==> config.mk <==
export PLATFORM = asap7
export DESIGN_NAME = alu_arbiter_flat
export DESIGN_NICKNAME = d
export VERILOG_FILES = /design/src/rtl/alu_pkg.sv /design/src/rtl/alu_arbiter_if.sv /design/src/rtl/rr_arb2.sv /design/src/rtl/alu_arbiter.sv /design/src/flat_wrapper.sv
export SDC_FILE = /design/constraint.sdc
export NUM_CORES = 1
export LEC_CHECK = 0
export BUFFER_PORTS_ARGS = -buffer_cell BUFx2_ASAP7_75t_R
export CELL_PAD_IN_SITES_DETAIL_PLACEMENT = 1
export CELL_PAD_IN_SITES_GLOBAL_PLACEMENT = 2
export CORE_MARGIN = 2
export CORE_UTILIZATION = 27
export CORNER = BC
export DETAILED_ROUTE_END_ITERATION = 12
export PLACE_DENSITY_LB_ADDON = 0.1
export SYNTH_ARGS = -nofsm -noshare
export SYNTH_HDL_FRONTEND = slang
export SYNTH_SLANG_ARGS = --single-unit
==> constraint.sdc <==
# times in ps, capacitances in fF
create_clock -name clk -period 230 [get_ports clk]
set_input_delay 11.5 -clock clk [delete_from_list [all_inputs] [get_ports clk]]
set_output_delay 11.5 -clock clk [all_outputs]
set_load 1 [all_outputs]
==> src/rtl/alu_pkg.sv <==
// alu_pkg: shared definitions for the ALU arbiter slice.
//   XLEN_DEFAULT  - default operand/result width
//   alu_sig_e     - ALUSignal op codes driven to the shared ALU
//   OP_MAX_LEGAL  - highest legal op code; anything above is illegal
//   op_legal()    - legality test for a raw 5-bit op code
package alu_pkg;

    localparam int XLEN_DEFAULT = 32;
    localparam int OP_W         = 5;

    typedef enum logic [OP_W-1:0] {
        ALU_ADD  = 5'd0,
        ALU_SUB  = 5'd1,
        ALU_SLL  = 5'd2,
        ALU_SLT  = 5'd3,
        ALU_SLTU = 5'd4,
        ALU_XOR  = 5'd5,
        ALU_SRL  = 5'd6,
        ALU_SRA  = 5'd7,
        ALU_OR   = 5'd8,
        ALU_AND  = 5'd9
    } alu_sig_e;

    localparam logic [OP_W-1:0] OP_MAX_LEGAL = 5'd9;

    function automatic logic op_legal(input logic [OP_W-1:0] op);
        return op <= OP_MAX_LEGAL;
    endfunction

endpackage

==> src/rtl/alu_arbiter_if.sv <==
// alu_arbiter_if: bundle of requester, response and shared-ALU signals.
//   req_*      - two requesters (0 = EX stage, 1 = branch/address unit)
//   rsp_*      - registered per-requester response slots
//   alu_*      - operands/op out to the shared ALU, combinational result back
// Modports: slave = arbiter side, master = requesters + ALU side.
interface alu_arbiter_if #(parameter int XLEN = alu_pkg::XLEN_DEFAULT);

    logic [1:0]      req_valid;
    logic [1:0]      req_ready;
    logic [4:0]      req_op0;
    logic [4:0]      req_op1;
    logic [XLEN-1:0] req_a0;
    logic [XLEN-1:0] req_b0;
    logic [XLEN-1:0] req_a1;
    logic [XLEN-1:0] req_b1;

    logic [4:0]      alu_signal;
    logic [XLEN-1:0] alu_a;
    logic [XLEN-1:0] alu_b;
    logic [XLEN-1:0] alu_result;

    logic [1:0]      rsp_valid;
    logic [1:0]      rsp_ready;
    logic [1:0]      rsp_err;
    logic [XLEN-1:0] rsp_data0;
    logic [XLEN-1:0] rsp_data1;

    modport slave (
        input  req_valid, req_op0, req_op1, req_a0, req_b0, req_a1, req_b1,
        input  alu_result, rsp_ready,
        output req_ready, alu_signal, alu_a, alu_b,
        output rsp_valid, rsp_err, rsp_data0, rsp_data1
    );

    modport master (
        output req_valid, req_op0, req_op1, req_a0, req_b0, req_a1, req_b1,
        output alu_result, rsp_ready,
        input  req_ready, alu_signal, alu_a, alu_b,
        input  rsp_valid, rsp_err, rsp_data0, rsp_data1
    );

endinterface

==> src/rtl/rr_arb2.sv <==
// rr_arb2: two-way round-robin arbiter.
//   clk, rst_n  - clock, async active-low reset (pointer -> requester 0)
//   eligible    - per-requester eligibility
//   grant       - one-hot grant (or zero when nobody is eligible)
// The pointer names the preferred requester on a tie and always moves to
// the loser after a grant, so two continuous requesters alternate.
module rr_arb2 (
    input  logic       clk,
    input  logic       rst_n,
    input  logic [1:0] eligible,
    output logic [1:0] grant
);

    logic ptr_q, ptr_d;

    always_comb begin
        grant = 2'b00;
        case (eligible)
            2'b01:   grant = 2'b01;
            2'b10:   grant = 2'b10;
            2'b11:   grant = ptr_q ? 2'b10 : 2'b01;
            default: grant = 2'b00;
        endcase

        ptr_d = ptr_q;
        if (grant[0])      ptr_d = 1'b1;
        else if (grant[1]) ptr_d = 1'b0;
    end

    always_ff @(posedge clk or negedge rst_n) begin
        if (!rst_n) ptr_q <= 1'b0;
        else        ptr_q <= ptr_d;
    end

endmodule

==> src/rtl/alu_arbiter.sv <==
// alu_arbiter: shares one combinational ALU between two requesters.
//   clk, rst_n - clock, async active-low reset
//   bus        - alu_arbiter_if slave: requests in, ALU op/operands out,
//                ALU result in, registered responses out
// One request is accepted per cycle; its ALU result is captured into that
// requester's response slot on the accept edge (1-cycle latency). Illegal
// op codes are accepted but never reach the ALU; they answer 0 with err set.
module alu_arbiter
    import alu_pkg::*;
#(
    parameter int XLEN = XLEN_DEFAULT
) (
    input  logic          clk,
    input  logic          rst_n,
    alu_arbiter_if.slave  bus
);

    logic [1:0]            eligible;
    logic [1:0]            grant;
    logic [1:0][OP_W-1:0]  req_op;
    logic [1:0][XLEN-1:0]  req_a;
    logic [1:0][XLEN-1:0]  req_b;

    logic                  sel_idx;
    logic                  sel_legal;
    logic [OP_W-1:0]       alu_signal;
    logic [XLEN-1:0]       alu_a;
    logic [XLEN-1:0]       alu_b;

    logic [1:0]            rsp_valid_q, rsp_valid_d;
    logic [1:0]            rsp_err_q,   rsp_err_d;
    logic [1:0][XLEN-1:0]  rsp_data_q,  rsp_data_d;

    assign req_op = {bus.req_op1, bus.req_op0};
    assign req_a  = {bus.req_a1,  bus.req_a0};
    assign req_b  = {bus.req_b1,  bus.req_b0};

    // A slot can take a new result if it is empty or being drained this
    // cycle. Gating with rst_n keeps req_ready low throughout reset.
    always_comb begin
        eligible = bus.req_valid & (~rsp_valid_q | bus.rsp_ready) & {2{rst_n}};
    end

    rr_arb2 u_arb (
        .clk      (clk),
        .rst_n    (rst_n),
        .eligible (eligible),
        .grant    (grant)
    );

    assign sel_idx   = grant[1];
    assign sel_legal = op_legal(req_op[sel_idx]);

    // ALU sees ADD 0,0 unless a legal op is granted.
    always_comb begin
        alu_signal = ALU_ADD;
        alu_a      = '0;
        alu_b      = '0;
        if (|grant && sel_legal) begin
            alu_signal = req_op[sel_idx];
            alu_a      = req_a[sel_idx];
            alu_b      = req_b[sel_idx];
        end
    end

    // Grant wins over consume so a drain + accept in one cycle keeps the
    // slot valid and loads the fresh result.
    always_comb begin
        rsp_valid_d = rsp_valid_q;
        rsp_err_d   = rsp_err_q;
        rsp_data_d  = rsp_data_q;
        for (int k = 0; k < 2; k++) begin
            if (grant[k]) begin
                rsp_valid_d[k] = 1'b1;
                rsp_err_d[k]   = ~sel_legal;
                rsp_data_d[k]  = sel_legal ? bus.alu_result : '0;
            end else if (bus.rsp_ready[k]) begin
                rsp_valid_d[k] = 1'b0;
            end
        end
    end

    always_ff @(posedge clk or negedge rst_n) begin
        if (!rst_n) begin
            rsp_valid_q <= '0;
            rsp_err_q   <= '0;
            rsp_data_q  <= '0;
        end else begin
            rsp_valid_q <= rsp_valid_d;
            rsp_err_q   <= rsp_err_d;
            rsp_data_q  <= rsp_data_d;
        end
    end

    assign bus.req_ready  = grant;
    assign bus.alu_signal = alu_signal;
    assign bus.alu_a      = alu_a;
    assign bus.alu_b      = alu_b;
    assign bus.rsp_valid  = rsp_valid_q;
    assign bus.rsp_err    = rsp_err_q;
    assign bus.rsp_data0  = rsp_data_q[0];
    assign bus.rsp_data1  = rsp_data_q[1];

endmodule

==> src/flat_wrapper.sv <==
// flat-port wrapper written by rule: the top's interface ports become plain ports
module alu_arbiter_flat import alu_pkg::*;
#(
    parameter int XLEN = XLEN_DEFAULT
)
  (clk, rst_n, bus_req_valid, bus_req_op0, bus_req_op1, bus_req_a0, bus_req_b0, bus_req_a1, bus_req_b1, bus_alu_result, bus_rsp_ready, bus_req_ready, bus_alu_signal, bus_alu_a, bus_alu_b, bus_rsp_valid, bus_rsp_err, bus_rsp_data0, bus_rsp_data1);
  alu_arbiter_if #(.XLEN(XLEN)) bus_i ();
  input  logic clk;
  input  logic rst_n;
  input wire logic [$bits(bus_i.req_valid)-1:0] bus_req_valid;
  input wire logic [$bits(bus_i.req_op0)-1:0] bus_req_op0;
  input wire logic [$bits(bus_i.req_op1)-1:0] bus_req_op1;
  input wire logic [$bits(bus_i.req_a0)-1:0] bus_req_a0;
  input wire logic [$bits(bus_i.req_b0)-1:0] bus_req_b0;
  input wire logic [$bits(bus_i.req_a1)-1:0] bus_req_a1;
  input wire logic [$bits(bus_i.req_b1)-1:0] bus_req_b1;
  input wire logic [$bits(bus_i.alu_result)-1:0] bus_alu_result;
  input wire logic [$bits(bus_i.rsp_ready)-1:0] bus_rsp_ready;
  output wire logic [$bits(bus_i.req_ready)-1:0] bus_req_ready;
  output wire logic [$bits(bus_i.alu_signal)-1:0] bus_alu_signal;
  output wire logic [$bits(bus_i.alu_a)-1:0] bus_alu_a;
  output wire logic [$bits(bus_i.alu_b)-1:0] bus_alu_b;
  output wire logic [$bits(bus_i.rsp_valid)-1:0] bus_rsp_valid;
  output wire logic [$bits(bus_i.rsp_err)-1:0] bus_rsp_err;
  output wire logic [$bits(bus_i.rsp_data0)-1:0] bus_rsp_data0;
  output wire logic [$bits(bus_i.rsp_data1)-1:0] bus_rsp_data1;
  assign bus_i.req_valid = bus_req_valid;
  assign bus_i.req_op0 = bus_req_op0;
  assign bus_i.req_op1 = bus_req_op1;
  assign bus_i.req_a0 = bus_req_a0;
  assign bus_i.req_b0 = bus_req_b0;
  assign bus_i.req_a1 = bus_req_a1;
  assign bus_i.req_b1 = bus_req_b1;
  assign bus_i.alu_result = bus_alu_result;
  assign bus_i.rsp_ready = bus_rsp_ready;
  assign bus_req_ready = bus_i.req_ready;
  assign bus_alu_signal = bus_i.alu_signal;
  assign bus_alu_a = bus_i.alu_a;
  assign bus_alu_b = bus_i.alu_b;
  assign bus_rsp_valid = bus_i.rsp_valid;
  assign bus_rsp_err = bus_i.rsp_err;
  assign bus_rsp_data0 = bus_i.rsp_data0;
  assign bus_rsp_data1 = bus_i.rsp_data1;
  alu_arbiter #(.XLEN(XLEN)) u_core (.clk(clk), .rst_n(rst_n), .bus(bus_i));
endmodule
==> asap7_excerpts/config.mk <==
# From asap7/config.mk (excerpt)
# The design's config.mk overrides what is set with ?=.
export DONT_USE_CELLS          = *x1p*_ASAP7* *xp*_ASAP7*
export DONT_USE_CELLS          += SDF* ICG*
export PLACE_DENSITY ?= 0.60
export MIN_ROUTING_LAYER       ?= M2
export MIN_CLK_ROUTING_LAYER   ?= M4
export MAX_ROUTING_LAYER       ?= M7
==> asap7_excerpts/tech.lef <==
# From asap7/lef/asap7_tech_1x_201209.lef (excerpt)
LAYER M1
  TYPE ROUTING ;
  DIRECTION VERTICAL ;
  PITCH 0.036 ;
  WIDTH 0.018 ;
END M1
LAYER M2
  TYPE ROUTING ;
  DIRECTION HORIZONTAL ;
  WIDTH 0.018 ;
  PITCH 0.045 0.036 ;
END M2
LAYER M3
  TYPE ROUTING ;
  DIRECTION VERTICAL ;
  PITCH 0.036 ;
  WIDTH 0.018 ;
END M3
LAYER M4
  TYPE ROUTING ;
  DIRECTION HORIZONTAL ;
  PITCH 0.048 ;
  WIDTH 0.024 ;
END M4
LAYER M5
  TYPE ROUTING ;
  DIRECTION VERTICAL ;
  PITCH 0.048 ;
  WIDTH 0.024 ;
END M5
LAYER M6
  TYPE ROUTING ;
  DIRECTION HORIZONTAL ;
  PITCH 0.064 ;
  WIDTH 0.032 ;
END M6
LAYER M7
  TYPE ROUTING ;
  DIRECTION VERTICAL ;
  PITCH 0.064 ;
  WIDTH 0.032 ;
  TYPE ROUTING ;
  DIRECTION VERTICAL ;
END M7
# From asap7/lef/asap7sc7p5t_28_R_1x_220121a.lef (excerpt)
SITE asap7sc7p5t
  CLASS CORE ;
  SIZE 0.054 BY 0.270 ;
END asap7sc7p5t
==> asap7_excerpts/setRC.tcl <==
# From asap7/setRC.tcl (excerpt)
# kohm/um and fF/um, for estimates until the routed wires are extracted.
set_layer_rc -layer M2 -resistance 4.62311E-02 -capacitance 1.84542E-01
set_layer_rc -layer M3 -resistance 3.63251E-02 -capacitance 1.53955E-01
set_layer_rc -layer M4 -resistance 2.03083E-02 -capacitance 1.89434E-01
set_layer_rc -layer M5 -resistance 1.93005E-02 -capacitance 1.71593E-01
set_layer_rc -layer M6 -resistance 1.18619E-02 -capacitance 1.76146E-01
set_layer_rc -layer M7 -resistance 1.25311E-02 -capacitance 1.47030E-01
set_wire_rc -signal -resistance 3.23151E-02 -capacitance 1.73323E-01
set_wire_rc -clock -resistance 5.13971E-02 -capacitance 1.44549E-01
==> asap7_excerpts/cells.lib <==
/* Excerpt of the cell library that the flow read, with its values unchanged. It holds, for a
   selection of cell families, the type with the most instances after synthesis of run 1. It also
   covers part of the worst setup path after layout of run 1. Delay tables are given for some arcs
   of that path, cut to the rows and columns near its slews and loads. Where several tables fit an
   arc's edges, the slowest sets its delay; tables that set no delay on this path are left out.
   Further tables are examples, with their first few index points only. Units and nominal
   conditions, the same in each file, are given once. Other cells, attributes and tables are
   omitted. */
/* asap7/lib/NLDM/asap7sc7p5t_AO_RVT_FF_nldm_211120.lib.gz */
library (asap7sc7p5t_AO_RVT_FF_nldm_211120) {
  delay_model : table_lookup;
  capacitive_load_unit (1,ff);
  leakage_power_unit : "1pW";
  time_unit : "1ps";
  voltage_unit : "1V";
  input_threshold_pct_fall : 50;
  input_threshold_pct_rise : 50;
  nom_temperature : 0;
  nom_voltage : 0.77;
  output_threshold_pct_fall : 50;
  output_threshold_pct_rise : 50;
  slew_lower_threshold_pct_fall : 10;
  slew_lower_threshold_pct_rise : 10;
  slew_upper_threshold_pct_fall : 90;
  slew_upper_threshold_pct_rise : 90;
  operating_conditions (PVT_0P77V_0C) {
    process : 1;
    temperature : 0;
    voltage : 0.77;
  }
  lu_table_template (delay_template_7x7_x1) {
    variable_1 : input_net_transition;
    variable_2 : total_output_net_capacitance;
  }
  cell (AOI21x1_ASAP7_75t_R) {
    area : 0.11664;
    pin (Y) {
      direction : output;
      function : "(!A1 * !B) + (!A2 * !B)";
      timing () {
        related_pin : "B";
        timing_sense : negative_unate;
        timing_type : combinational;
        when : "(A1 * !A2)";
        cell_rise (delay_template_7x7_x1) {
          index_1 ("10, 20, 40");
          index_2 ("0.72, 1.44, 2.88");
          values ( \
            "9.04459, 10.9626, 14.6989", \
            "11.4443, 13.8547, 17.8818", \
            "14.6526, 17.8209, 23.0963" \
          );
        }
      }
    }
    pin (A1) {
      direction : input;
      capacitance : 1.23979;
    }
    pin (A2) {
      direction : input;
      capacitance : 1.08977;
    }
    pin (B) {
      direction : input;
      capacitance : 1.24162;
    }
  }
}
/* asap7/lib/NLDM/asap7sc7p5t_INVBUF_RVT_FF_nldm_220122.lib.gz */
library (asap7sc7p5t_INVBUF_RVT_FF_nldm_211120) {
  lu_table_template (delay_template_7x7_x1) {
    variable_1 : input_net_transition;
    variable_2 : total_output_net_capacitance;
  }
  cell (BUFx6f_ASAP7_75t_R) {
    area : 0.1458;
    pin (Y) {
      direction : output;
      function : "A";
      timing () {
        related_pin : "A";
        timing_sense : positive_unate;
        timing_type : combinational;
        cell_fall (delay_template_7x7_x1) {
          index_1 ("10, 20, 40");
          index_2 ("5.76, 11.52, 23.04, 46.08");
          values ( \
            "14.9841, 17.745, 22.5971, 31.841", \
            "18.0847, 20.795, 25.6444, 34.9128", \
            "22.59, 25.426, 30.38, 39.6808" \
          );
        }
      }
    }
    pin (A) {
      direction : input;
      capacitance : 1.33316;
    }
  }
  cell (INVx1_ASAP7_75t_R) {
    area : 0.04374;
    leakage_power () {
      value : 32.6162;
    }
    pin (Y) {
      direction : output;
      function : "!A";
    }
    pin (A) {
      direction : input;
      capacitance : 0.683716;
    }
  }
}
/* asap7/lib/NLDM/asap7sc7p5t_SIMPLE_RVT_FF_nldm_211120.lib.gz */
library (asap7sc7p5t_SIMPLE_RVT_FF_nldm_250407) {
  lu_table_template (delay_template_7x7) {
    variable_1 : input_net_transition;
    variable_2 : total_output_net_capacitance;
  }
  cell (NAND2x1_ASAP7_75t_R) {
    area : 0.08748;
    cell_leakage_power : 73.0228;
    leakage_power () {
      value : 73.0228;
    }
    pin (Y) {
      direction : output;
      function : "(!A) + (!B)";
    }
    pin (A) {
      direction : input;
      capacitance : 1.07898;
    }
    pin (B) {
      direction : input;
      capacitance : 1.08055;
    }
  }
  cell (OR5x2_ASAP7_75t_R) {
    area : 0.13122;
    pin (Y) {
      direction : output;
      function : "(A) + (B) + (C) + (D) + (E)";
      timing () {
        related_pin : "E";
        timing_sense : positive_unate;
        timing_type : combinational;
        cell_fall (delay_template_7x7) {
          index_1 ("5, 10");
          index_2 ("1.44, 2.88");
          values ( \
            "38.7573, 42.3403", \
            "39.629, 43.2119" \
          );
        }
      }
    }
    pin (A) {
      direction : input;
      capacitance : 0.567263;
    }
    pin (B) {
      direction : input;
      capacitance : 0.522543;
    }
    pin (C) {
      direction : input;
      capacitance : 0.520554;
    }
    pin (D) {
      direction : input;
      capacitance : 0.52043;
    }
    pin (E) {
      direction : input;
      capacitance : 0.562403;
    }
  }
}
/* asap7/lib/NLDM/asap7sc7p5t_SEQ_RVT_FF_nldm_220123.lib */
library (asap7sc7p5t_SEQ_RVT_FF_nldm_220123) {
  lu_table_template (delay_template_7x7) {
    variable_1 : input_net_transition;
    variable_2 : total_output_net_capacitance;
  }
  power_lut_template (passive_power_template_7x1) {
    variable_1 : input_transition_time;
  }
  cell (DFFASRHQNx1_ASAP7_75t_R) {
    area : 0.37908;
    leakage_power () {
      value : 190.671;
    }
    pin (QN) {
      direction : output;
      function : "IQN";
      timing () {
        related_pin : "CLK";
        timing_sense : non_unate;
        timing_type : rising_edge;
        cell_fall (delay_template_7x7) {
          index_1 ("10, 20, 40");
          index_2 ("1.44, 2.88");
          values ( \
            "41.9779, 48.2945", \
            "44.7739, 51.0991", \
            "48.9207, 55.2367" \
          );
        }
      }
    }
    pin (CLK) {
      direction : input;
      capacitance : 0.503152;
      internal_power () {
        when : "(!D * !RESETN * !SETN * !QN)";
        rise_power (passive_power_template_7x1) {
          index_1 ("5, 10");
          values ( \
            "0.3345, 0.32966" \
          );
        }
      }
    }
    pin (D) {
      direction : input;
      capacitance : 0.623429;
    }
    pin (RESETN) {
      direction : input;
      capacitance : 0.802909;
    }
    pin (SETN) {
      direction : input;
      capacitance : 1.16446;
    }
    ff (IQN,IQNN) {
      clear : "!SETN";
      clocked_on : "CLK";
      next_state : "!D";
      preset : "!RESETN";
    }
  }
}
**Word-level counts from Yosys, hierarchy flattened**

Index checks and enable logic that the tools add are counted.

- Register bits: 69
- Word-level logic and storage cells: 40

- Magnitude comparators: 2
- Eq/ne operators: 3
- Mux-type cells: 18
- Bitwise operators: 5
- Reductions and logical operators: 5

Operators with widths:

| cell | number |
|---|---|
| $mux W32 | 7 |
| $mux W5 | 3 |
| $mux W1 | 6 |
| $pmux W2 S3 | 1 |
| $reduce_bool A2 Y1 | 3 |
| $le A5 B4 Y1 const B | 1 |
| $and A2 B2 Y2 | 2 |
| $eq A2 B2 Y1 const B | 2 |
| $eq A2 B1 Y1 const B | 1 |
| $lt A1 B2 Y1 const B | 1 |
| $mux W2 | 1 |
| $not A2 Y2 | 1 |
| $or A2 B2 Y2 | 1 |
| $reduce_or A2 Y1 | 1 |
| $logic_and A1 B1 Y1 | 1 |
| $not A1 Y1 | 1 |

**Longest topological paths before layout**

Gate-level depths: netlist of run 1.

- Depth after elaboration: 11
- Depth in mapped cells: 7
- Mapped depth without buffers: 5

**Cells and area by module**

From an unflattened synthesis of run 1, not the netlist that was laid out.

- Cell total of the unflattened synthesis: 592
- Area, all modules: 84.914 um^2

Modules (own cells, without submodules):

| module | times used | cells an instance | area each (um^2) | seq. area each (um^2) |
|---|---|---|---|---|
| alu_arbiter | 1 | 584 | 83.864 | 25.777 |
| rr_arb2 | 1 | 8 | 1.050 | 0.379 |

**Least setup slack after synthesis of run 1**

OpenSTA, ideal clock, no wires.

- Path kind: reg-to-output
- From: register u_core.u_arb.ptr_q
- To: output port bus_alu_a[25]
- Arrival: 202.8 ps
- Path slack: 15.7 ps
- Cell stages (with the launch flop): 8
- Cell sequence: DFFASRHQNx1 -> OA211x2 -> OA31x2 -> OR5x1 -> BUFx3 -> BUFx12f -> BUFx12f -> AOI21x1

- Cells in the longest elaborated chain, start to end: 7

RTL lines:

| what | RTL line | text |
|---|---|---|
| start, declared | rr_arb2.sv:14 | `logic ptr_q, ptr_d;` |
| start signal, assigned | rr_arb2.sv:32 | `else ptr_q <= ptr_d;` |
| $mux W2 (*) | rr_arb2.sv:21 | `2'b11: grant = ptr_q ? 2'b10 : 2'b01;` |
| $pmux W2 S3 (*) | rr_arb2.sv:18 | `case (eligible)` |
| $mux W5 (not written as such) (2 in series) | alu_arbiter.sv:52 | `assign sel_legal = op_legal(req_op[sel_idx]);` |
| $le A5 B4 Y1 | alu_pkg.sv:27 | `return op <= OP_MAX_LEGAL;` |
| $logic_and A1 B1 Y1 | alu_arbiter.sv:59 | `if (\|grant && sel_legal) begin` |
| $mux W32 (*) | alu_arbiter.sv:59 |  |
| end, declared | flat_wrapper.sv:21 | `output wire logic [$bits(bus_i.alu_a)-1:0] bus_alu_a;` |

Every way passes the cells marked *; elsewhere a longest branch is shown, timed or not. The select of a mux whose other input is x is not followed.

**Worst setup path after layout of run 1**

- From: register u_core.rsp_valid_q[0], in the netlist u_core.bus.rsp_valid[0]
- To: output port bus_alu_b[6]

- Cells in the longest elaborated chain, start to end: 11

RTL lines:

| what | RTL line | text |
|---|---|---|
| start, declared | alu_arbiter.sv:30 | `logic [1:0] rsp_valid_q, rsp_valid_d;` |
| start signal, assigned | alu_arbiter.sv:89 | `rsp_valid_q <= rsp_valid_d;` |
| $not A2 Y2 (*) | alu_arbiter.sv:41 | `eligible = bus.req_valid & (~rsp_valid_q \| bus.rsp_ready) & {2{rst_n}};` |
| $or A2 B2 Y2 (*) | alu_arbiter.sv:41 |  |
| $and A2 B2 Y2 (*) (2 in series) | alu_arbiter.sv:41 |  |
| $eq A2 B2 Y1 or $eq A2 B1 Y1 (tied branches) | rr_arb2.sv:18 |  |
| $pmux W2 S3 (*) | rr_arb2.sv:18 |  |
| $mux W5 (not written as such) (2 in series) | alu_arbiter.sv:52 |  |
| $le A5 B4 Y1 | alu_pkg.sv:27 |  |
| $logic_and A1 B1 Y1 | alu_arbiter.sv:59 |  |
| $mux W32 (*) | alu_arbiter.sv:59 |  |
| end, declared | flat_wrapper.sv:22 | `output wire logic [$bits(bus_i.alu_b)-1:0] bus_alu_b;` |

Marked as above.

**The excerpt's cells in the synthesized netlist of run 1**

Instances and area:

| cell | number | total area (um^2) |
|---|---|---|
| NAND2x1 | 137 | 11.985 |
| INVx1 | 74 | 3.237 |
| DFFASRHQNx1 | 69 | 26.157 |
| AOI21x1 | 68 | 7.932 |
| other types (18) | 208 | 20.776 |
| total | 556 | 70.086 |

**Cell delays on the worst setup path of the routed design of run 1**

With extracted wires. A load is pins plus wire; the timer also models wire resistance, so a delay can differ from the table's value at that load.

- Path kind: reg-to-output
- Clock arrival at the launching flip-flop: 45.5 ps

Arcs:

| cell | timing arc | edge in and out | input wire delay (ps) | input slew (ps) | load (fF) | arc delay (ps) | arrival at the output (ps) |
|---|---|---|---|---|---|---|---|
| DFFASRHQNx1 | CLK to QN | rise to fall | 0.0 | 15.8 | 2.65 | 48.8 | 94.3 |
| OA211x2 | A1 to Y | fall to fall | 0.2 | 26.0 | 3.36 | 30.1 | 124.6 |
| OA31x2 | A3 to Y | fall to fall | 0.5 | 16.5 | 1.56 | 19.8 | 144.9 |
| OR5x2 | E to Y | fall to fall | 0.1 | 10.0 | 2.65 | 42.5 | 187.5 |
| BUFx6f | A to Y | fall to fall | 0.2 | 17.3 | 12.20 | 18.4 | 206.1 |
| BUFx6f | A to Y | fall to fall | 3.3 | 18.5 | 9.73 | 17.6 | 227.0 |
| AOI21x1 | B to Y | fall to rise | 4.1 | 18.6 | 0.75 | 11.2 | 242.2 |
| BUFx2 | A to Y | rise to rise | 0.1 | 12.9 | 1.56 | 15.3 | 257.6 |

- Arrival: 257.8 ps
- Required time: 218.5 ps
- Path slack: -39.3 ps

==> impl_metrics.yaml, run 1 <==
global_routing:
  gr-total-overflow: 0
  grt_pass1_wl_um: 4180
  grt_max_degree: 65
  track_usage_pct: 8.22
  first_global_vias: 6970
route:
  drc: 0
  via_per_inst: 6.18
  vias: 6794
  routed_wl_um: 2850
  antenna_left: 0
  m3RoutedLength_um: 1150
  drt-pass1-iter-count: 4
  drt_iter0_markers: 163
  wl_m2_um: 859
  m4_wirelength_um: 572
  routedWlPerCell_um: 2.59
final_layout:
  diodes: 0
  fin_util_pct: 41.7
  drive_gt1_share_pct: 49.8
  mostFrequentLayoutCells: "317 x BUFx2, 137 x NAND2x1, 73 x INVx1"
  fin_nets: 1154
  num-fill-cells: 1760
  area_delta_synth_final_pct: 51.9
  final_common_cell: "BUFx2"
setup_path:
  worstSetupEndpointType: "output pin"
  rr_startpoint: "u_core.bus.rsp_valid[1]$_DFFE_PN0P_"
  cp_num_buf_inv: 3
  critPathMaxFanout: 6
  crit_type: "reg2out"
  cp_top_family: "compound AO/OA/AOI/OAI gates"
  slowest_stage: "DFFASRHQNx1"
  critPathRequiredTime_ps: 219
  crit_cells: 7
  crit_top_cell: "BUFx6f"
  path_cells: "OA211x2, OA31x2, OR5x2, BUFx6f, BUFx6f, AOI21x1, BUFx2"
  slowest_delay_ps: 49
  arrival_ps: 258
  rrSetupSlack_ps: 15
  startpoint: "u_core.bus.rsp_valid[0]$_DFFE_PN0P_"
  reg2reg_to: "u_core.bus.rsp_data1[28]$_DFFE_PN0P_"
  worstSetupStartpointType: "flop"
  critPathCapture: "bus_alu_b[6]"
  rr_worst_depth: 9
clock_tree:
  path_clk_slew_ps: 16
  insertion_delay_ps: 46
  htree_levels: 3
  cts_root_buf: "BUFx4"
  cts_tree: "built"
  clk_path_buf_depth: 2
  cts_made_buffers: 9
  cts.sinks: 69
logic_synthesis:
  synth_cells: 556
  yosys_warnings: 1
  ys_ff_latch: 69
  synth_area_um2: 70.1
  synth_compound_gate_area_share_pct: 24.4
  synth_comb_area_leader: "simple AND/OR/NAND/NOR gates"
  synth_simple_gate_area_share_pct: 27.1
  ys_types: 22
  synthAdderAreaFrac_pct: 0
  synth_xor_xnor_area_share_pct: 0
  yosysSeqAreaShare_pct: 37.3
  syn_area_per_cell_um2: 0.126
job:
  cap_violations: 0
sta:
  slew_headroom_pct: 55.1
  min_period_ps: 269
  max_freq_mhz: 3710
  hold_violations: 0
  worst_slack_ps: -39.3
  hold_ws_ps: 1.49
  tightest_slew_ps: 144
  slew_viol_final: 0
  rsz0062_at_grt: "true"
  finClkSkew_ps: 2.48
  timing.final.crit_share_pct: 117
  finalSetupViolCount: 68
power_and_ir_drop:
  clockPowerShare_pct: 24.2
  leakage_nw: 60.1
  peakVddDrop_v: 0.00449
  intPower_mw: 0.943
  p_sw_mw: 0.516
  p_seq_share_pct: 31.3
  power.density_nw_per_um2: 13700
  switching_share_pct: 35.4
  combPwrFrac_pct: 44.5
floorplanning:
  initial_core_util_pct: 27.4
  core_area_um2: 255
  die_w_um: 20.1
  die_area_um2: 404
  ios: 315
  die_y_um: 20.1
  rows: 59
placed_design:
  portBuffers: 313
  gp_congestion: 0.572
  dp_hpwl_um: 2280
status:
  violations: "setup timing"
  status: "finished with violations"
hold_path:
  min_path_type: "in2async"
cells in the mapped netlist:
cell type	count	area share [%]
OA31x2	2	0.62
DFFASRHQNx1	69	37
BUFx12f	4	1.5
NOR3x1	1	0.23
OR2x2	2	0.25
AND2x2	64	8.0
BUFx2	43	4.5
AOI21x1	68	11
INVx1	74	4.6
OA211x2	5	0.83
NOR2x1	6	0.75
AO221x1	1	0.21
OA21x2	3	0.44
BUFx3	4	0.50
AO21x1	1	0.12
AOI22x1	1	0.21
AO32x1	64	11
OR5x1	3	0.50
TIEHIx1	1	0.062
TIELOx1	1	0.062
NAND2x1	137	17
OR3x1	2	0.25
per-layer routing:
layer,up-vias,track usage (%),part of all wire (%)
M7,-,0,0
M6,0,0,0
M5,0,4.78,9.4
M4,174,8.64,20
M3,509,14.1,40
M2,3499,13.8,30
M1,2612,-,-
state kept, by name, summed over array words and instances (netlist names):
signal,cells
u_core.bus.rsp_err,2
u_core.bus.rsp_data0,32
u_core.bus.rsp_data1,32
u_core.bus.rsp_valid,2
u_core.u_arb.ptr_q,1
how the worst min path moves through the flow:
| stage | startpoint | to | slack [ps] |
|---|---|---|---|
| 6_report | rst_n | u_core.bus.rsp_data1[25]$_DFFE_PN0P_ | 1 |
| 5_1_grt | rst_n | u_core.bus.rsp_data1[25]$_DFFE_PN0P_ | 0.9 |
| 4_1_cts | rst_n | u_core.bus.rsp_data1[25]$_DFFE_PN0P_ | 0.2 |
| 3_5_place_dp | rst_n | u_core.bus.rsp_data1[25]$_DFFE_PN0P_ | 31 |
| 3_3_place_gp | rst_n | u_core.bus.rsp_data1[25]$_DFFE_PN0P_ | 31 |
| 2_1_floorplan | rst_n | u_core.bus.rsp_data0[0]$_DFFE_PN0P_ | -5 |
kinds of logic after synthesis:
group                  after synthesis
other                                2
AO/OA/AOI/OAI                      145
buffers and inverters              125
AND/OR/NAND/NOR                    215
flip-flops                          69
per-stage QoR:
stage               std cells  cell area (µm²)  total power, mW  setup TNS (ps)  setup WS [ps]
global route             1100              106             1.52           -3121          -48.7
floorplan                 624             73.1            0.815               0           15.7
finish                   1100              106             1.46           -2452          -39.3
detailed placement       1037             98.8             1.08               0           8.61
CTS                      1097              106             1.48           -2493          -38.8
global placement         1037             98.8             1.07               0           10.1
tightest hold or removal path, delay by kind of cell:
family	cells	cell delay, ps
buf+inv	3	60
power by group through the flow:
stage	clock network (mW)	registers [mW]	logic (mW)
3_5_place_dp	0	0.467	0.612
3_3_place_gp	0	0.466	0.606
2_1_floorplan	0	0.467	0.348
4_1_cts	0.364	0.458	0.656
6_report	0.353	0.457	0.649
5_1_grt	0.375	0.460	0.689
area by class of cell:
class | count | area [µm²] | share of cell area, %
Tap cell | 118 | 3.44 | 3.23
Multi-Input combinational cell | 360 | 36.2 | 34.0
Sequential cell | 69 | 26.2 | 24.6
Inverter | 74 | 3.28 | 3.08
Clock inverter | 2 | 0.160 | 0.151
Timing Repair Buffer | 394 | 32.5 | 30.5
Clock buffer | 13 | 1.69 | 1.59
Tie cell | 70 | 3.06 | 2.88
repair_timing:
item                                    CTS  global route
resized for setup                        52             5
pin swaps                                 2             3
hold buffers                             36             0
endpoints found under the setup margin   69            69
cloned                                    5             1
setup buffers                             4             3
endpoints found under the hold margin    85             0
Power figures use the tool's default switching activity.
==> run 2: changes to the inputs <==
CORE_UTILIZATION = 30   (was 27)
SYNTH_HIERARCHICAL = 1   (was not set)
SYNTH_MINIMUM_KEEP_SIZE = 0   (was not set)
==> impl_metrics.yaml, run 2 <==
setup_path:
  worstSetupStartpointType: "flop"
  reg2reg_to: "u_core/bus.rsp_data0[19]$_DFFE_PN0P_"
  rr_worst_depth: 11
  crit_type: "reg2out"
  startpoint: "u_core/bus.rsp_valid[0]$_DFFE_PN0P_"
  rr_startpoint: "u_core/bus.rsp_valid[0]$_DFFE_PN0P_"
  worstSetupEndpointType: "output pin"
  arrival_ps: 285
  rrSetupSlack_ps: -22
  critPathMaxFanout: 33
  critPathCapture: "bus_alu_a[17]"
  critPathRequiredTime_ps: 219
global_routing:
  first_global_vias: 7857
  track_usage_pct: 8.72
  grt_max_degree: 87
  grt_pass1_wl_um: 4700
  gr-total-overflow: 0
logic_synthesis:
  synth_largest_area_cell: "DFFASRHQNx1"
  synth_cells: 592
  yosys_warnings: 34
  ys_ff_latch: 69
  ys_async_sr_fraction_pct: 100
  yosys-top-cells-area: "DFFASRHQNx1 31%, NAND2x1 21%, AOI211x1 14%"
  yosysSeqAreaShare_pct: 30.8
  synth.most_common_cell: "NAND2x1"
  ys.flop_type: "DFFASRHQNx1"
  synth_common_cells: "199 x NAND2x1, 71 x INVx1, 69 x DFFASRHQNx1"
  synth_top_cell_area_share_pct: 30.8
  syn_area_per_cell_um2: 0.143
  ys_types: 26
  synth_area_um2: 84.9
final_layout:
  fin_nets: 1266
  mostFrequentLayoutCells: "346 x BUFx2, 177 x NAND2x1, 91 x BUFx3"
  final_common_cell: "BUFx2"
  num-fill-cells: 1895
  drive_gt1_share_pct: 52.3
  diodes: 0
  area_delta_synth_final_pct: 54.6
  final_area_um2: 131
route:
  vias: 7732
  drt_iter0_markers: 94
  antenna_left: 0
  routed_wl_um: 3310
  via_per_inst: 6.35
  drt-pass1-iter-count: 4
  routedWlPerCell_um: 2.72
  drc: 0
sta:
  worst_slack_ps: -66.1
  tightest_slew_ps: 150
  min_period_ps: 296
  finClkSkew_ps: 2.60
  slew_headroom_pct: 53.2
  max_freq_mhz: 3380
  rsz0062_at_grt: "true"
  timing.final.crit_share_pct: 129
  hold_violations: 0
  finalSetupViolCount: 100
  slew_viol_final: 0
  setup_tns_ps: -4250
floorplanning:
  core_area_um2: 276
  die_w_um: 20.8
  initial_core_util_pct: 30.8
  rows: 61
  ios: 315
  die_area_um2: 434
  die_y_um: 20.8
placed_design:
  dp_hpwl_um: 2480
  placed_area_um2: 113
  gp_congestion: 0.561
  pre_cts_ws_ps: 2.32
  portBuffers: 313
clock_tree:
  cts_made_buffers: 9
  cts_tree: "built"
  clk_path_buf_depth: 2
  cts_root_buf: "BUFx4"
  cts.sinks: 69
  insertion_delay_ps: 48
  path_clk_slew_ps: 19
  htree_levels: 3
job:
  cap_violations: 0
status:
  violations: "setup timing"
  status: "finished with violations"
power_and_ir_drop:
  peakVddDrop_v: 0.00309
  leakage_nw: 72.6
  power.density_nw_per_um2: 12300
hold_path:
  min_path_type: "in2async"
run 2: cell families (layout without fill, tap and decap cells):
family	Yosys count	count (layout)	synth area share, %
flip-flops	69	69	30.8
other	3	70	0.155
buffers and inverters	137	572	11.8
AO/OA/AOI/OAI	176	177	35.8
AND/OR/NAND/NOR	207	207	21.5
run 2: metal layers:
metal / part of all wire [%] / vias to the layer above / wire length (µm) / global-route usage (%)
M7: 0 / - / 0 / 0
M6: 0 / 0 / 0 / 0
M5: 7.1 / 0 / 234 / 4.06
M4: 17 / 166 / 553 / 7.75
M3: 44 / 522 / 1450 / 16.2
M2: 33 / 4126 / 1080 / 15.3
M1: - / 2918 / - / -
run 2: worst max-delay path: stages, from the launching register on:
cell	delay, ps
DFFASRHQNx1	44
OA211x2	28
NAND2x2	12
AND2x4	19
BUFx3	14
INVx3	12
BUFx24	26
NAND2x1	23
AOI211x1	18
BUFx3	17
run 2: power by group:
group | internal (mW) | total, mW | switching (mW) | leakage (nW)
combinational | 0.382 | 0.764 | 0.382 | 63.7
clock | 0.159 | 0.349 | 0.190 | 1.45
sequential | 0.441 | 0.506 | 0.0657 | 7.49
run 2: worst min-delay path by stage:
stage / start / to / slack [ps]
6_report: rst_n / u_core/bus.rsp_valid[1]$_DFFE_PN0P_ / 2
5_1_grt: bus_alu_result[27] / u_core/bus.rsp_data1[27]$_DFFE_PN0P_ / 0.7
4_1_cts: bus_alu_result[27] / u_core/bus.rsp_data1[27]$_DFFE_PN0P_ / 0.4
3_5_place_dp: rst_n / u_core/bus.rsp_valid[1]$_DFFE_PN0P_ / 17
3_3_place_gp: rst_n / u_core/bus.rsp_valid[1]$_DFFE_PN0P_ / 17
2_1_floorplan: rst_n / u_core/bus.rsp_data0[0]$_DFFE_PN0P_ / -5
run 2: through the flow:
| stage | power (mW) | cells | utilization [%] | hold slack, ps |
|---|---|---|---|---|
| 2_1_floorplan | 0.891 | 659 | - | -5.40 |
| 3_3_place_gp | 1.14 | 1067 | 40.9 | 17.4 |
| 3_5_place_dp | 1.15 | 1067 | 40.9 | 17.3 |
| 4_1_cts | 1.58 | 1194 | 45.6 | 0.390 |
| 5_1_grt | 1.68 | 1217 | 47.6 | 0.671 |
| 6_report | 1.62 | 1217 | 47.6 | 1.57 |
run 2: area by class of cell:
type	count	area (µm²)	area share (%)
Sequential cell	69	26.2	19.9
Tie cell	70	3.06	2.33
Clock buffer	11	1.33	1.01
Inverter	72	3.19	2.43
Timing Repair Buffer	484	43.0	32.7
Multi-Input combinational cell	384	50.3	38.3
Clock inverter	5	0.700	0.533
Tap cell	122	3.56	2.71
run 2: what timing repair did:
action | CTS | global route
setup buffers | 6 | 12
endpoints found under the hold margin | 80 | 3
hold buffers | 99 | 3
setup endpoints to repair | 84 | 109
resized for setup | 97 | 60
pin swaps | 4 | 33
gates cloned | 6 | 10
==> run 3: changes to the inputs <==
RECOVER_POWER = 25   (was not set)
clock period = 280 ps   (was 230 ps; I/O delays follow)
==> impl_metrics.yaml, run 3 (synthesis results as in run 2) <==
floorplanning:
  die_w_um: 20.8
  rows: 61
  die_y_um: 20.8
  initial_core_util_pct: 30.8
  core_area_um2: 276
  die_area_um2: 434
  ios: 315
route:
  drt-pass1-iter-count: 4
  vias: 7434
  drc: 0
  m3RoutedLength_um: 1300
  m4_wirelength_um: 571
  routed_wl_um: 3100
  via_per_inst: 6.43
  drt_iter0_markers: 132
  wl_m2_um: 981
  antenna_left: 0
  routedWlPerCell_um: 2.68
global_routing:
  grt_pass1_wl_um: 4490
  track_usage_pct: 8.30
  grt_max_degree: 74
  first_global_vias: 7642
  gr-total-overflow: 0
sta:
  worst_slack_ps: -4.81
  tightest_slew_ps: 245
  slew_headroom_pct: 23.5
  hold_violations: 0
  finClkSkew_ps: 3.00
  slew_viol_final: 0
  hold_ws_ps: 1.67
  min_period_ps: 285
  max_freq_mhz: 3510
  timing.final.crit_share_pct: 102
  finalSetupViolCount: 29
  rsz0062_at_grt: "true"
placed_design:
  dp_cells: 1053
  pre_cts_ws_ps: 38.4
  portBuffers: 313
  dp_hpwl_um: 2380
  placed_area_um2: 110
  gp_congestion: 0.581
clock_tree:
  cts_made_buffers: 9
  insertion_delay_ps: 47
  cts_root_buf: "BUFx4"
  path_clk_slew_ps: 18
  cts.sinks: 69
  clk_path_buf_depth: 2
  cts_tree: "built"
  htree_levels: 3
job:
  cap_violations: 0
setup_path:
  crit_type: "reg2out"
  critPathMaxFanout: 30
  critPathRequiredTime_ps: 266
  worstSetupStartpointType: "flop"
  worstSetupEndpointType: "output pin"
  arrival_ps: 271
hold_path:
  min_path_type: "in2async"
final_layout:
  fin_nets: 1207
  fin_cells: 1157
  area_delta_synth_final_pct: 40.6
  drive_gt1_share_pct: 47.5
  final_area_um2: 119
  fin_util_pct: 43.3
  final_common_cell: "BUFx2"
  diodes: 0
  mostFrequentLayoutCells: "377 x BUFx2, 196 x NAND2x1, 71 x INVx1"
power_and_ir_drop:
  leakage_nw: 58.5
  power.density_nw_per_um2: 10100
  peakVddDrop_v: 0.00290
status:
  violations: "setup timing"
  status: "finished with violations"
==> run 3: what timing repair did <==
action / in CTS / in global routing
setup buffers: 3 / 7
endpoints found under the hold margin: 89 / 0
hold buffers: 76 / 0
endpoints found under the setup margin: 68 / 68
resized for setup: 9 / 26
gates cloned: 0 / 3
pin swaps: 2 / 4
==> run 3: through the flow <==
stage               power, mW  TNS (ps)
floorplan               0.732         0
global placement        0.919         0
detailed placement      0.923         0
CTS                      1.20     -3.12
global route             1.25      -617
finish                   1.20     -45.6
==> run 3: area by class of cell <==
| type | instances | area (µm²) |
|---|---|---|
| multi-input cells | 383 | 48.8 |
| tie cells | 70 | 3.06 |
| well taps | 122 | 3.56 |
| clock inverters | 5 | 0.423 |
| fillers | 1888 | 156 |
| repair buffers | 426 | 33.1 |
| inverters | 72 | 3.18 |
| flip-flops and latches | 69 | 26.2 |
| clock buffers | 10 | 1.09 |
==> run 3: routing by layer <==
layer,vias up,global-route usage [%],share of wire [%]
M5,0,4.14,7.7
M1,2796,-,-
M4,166,8.16,18
M2,3968,14.6,32
M7,-,0,0
M3,504,14.6,42
M6,0,0,0
==> run 3: path summary, 6_finish.rpt <==
kind / from / endpoint / slack (ps) / depth (start not counted)
max in group asynchronous: rst_n / u_core/bus.rsp_data0[19]$_DFFE_PN0P_ / 153 / 5
worst min-delay path: rst_n / u_core/u_arb/ptr_q$_DFFE_PN0P_ / 2 / 4
worst max-delay path: u_core/bus.rsp_valid[0]$_DFFE_PN0P_ / bus_alu_a[15] / -5 / 8
worst max register to register: u_core/bus.rsp_valid[0]$_DFFE_PN0P_ / u_core/bus.rsp_data0[30]$_DFFE_PN0P_ / 23 / 8
min in group clk: bus_alu_result[4] / u_core/bus.rsp_data1[4]$_DFFE_PN0P_ / 2 / 5
worst min register to register: u_core/bus.rsp_data0[28]$_DFFE_PN0P_ / u_core/bus.rsp_data0[28]$_DFFE_PN0P_ / 39 / 1
==> run 3: report_power, final <==
group | leakage (nW) | internal [mW] | switching (mW)
logic | 49.9 | 0.248 | 0.291
registers | 7.49 | 0.363 | 0.0520
clock network | 1.15 | 0.104 | 0.145
==> run 3: worst max-delay path, stage by stage, from the launching register on <==
cell         delay (ps)
DFFASRHQNx1          44
OA211x2              28
NAND2x2              12
AND2x4               20
INVx3                17
BUFx6f               27
NAND2x1              21
AOI211x1             18
BUFx2                18
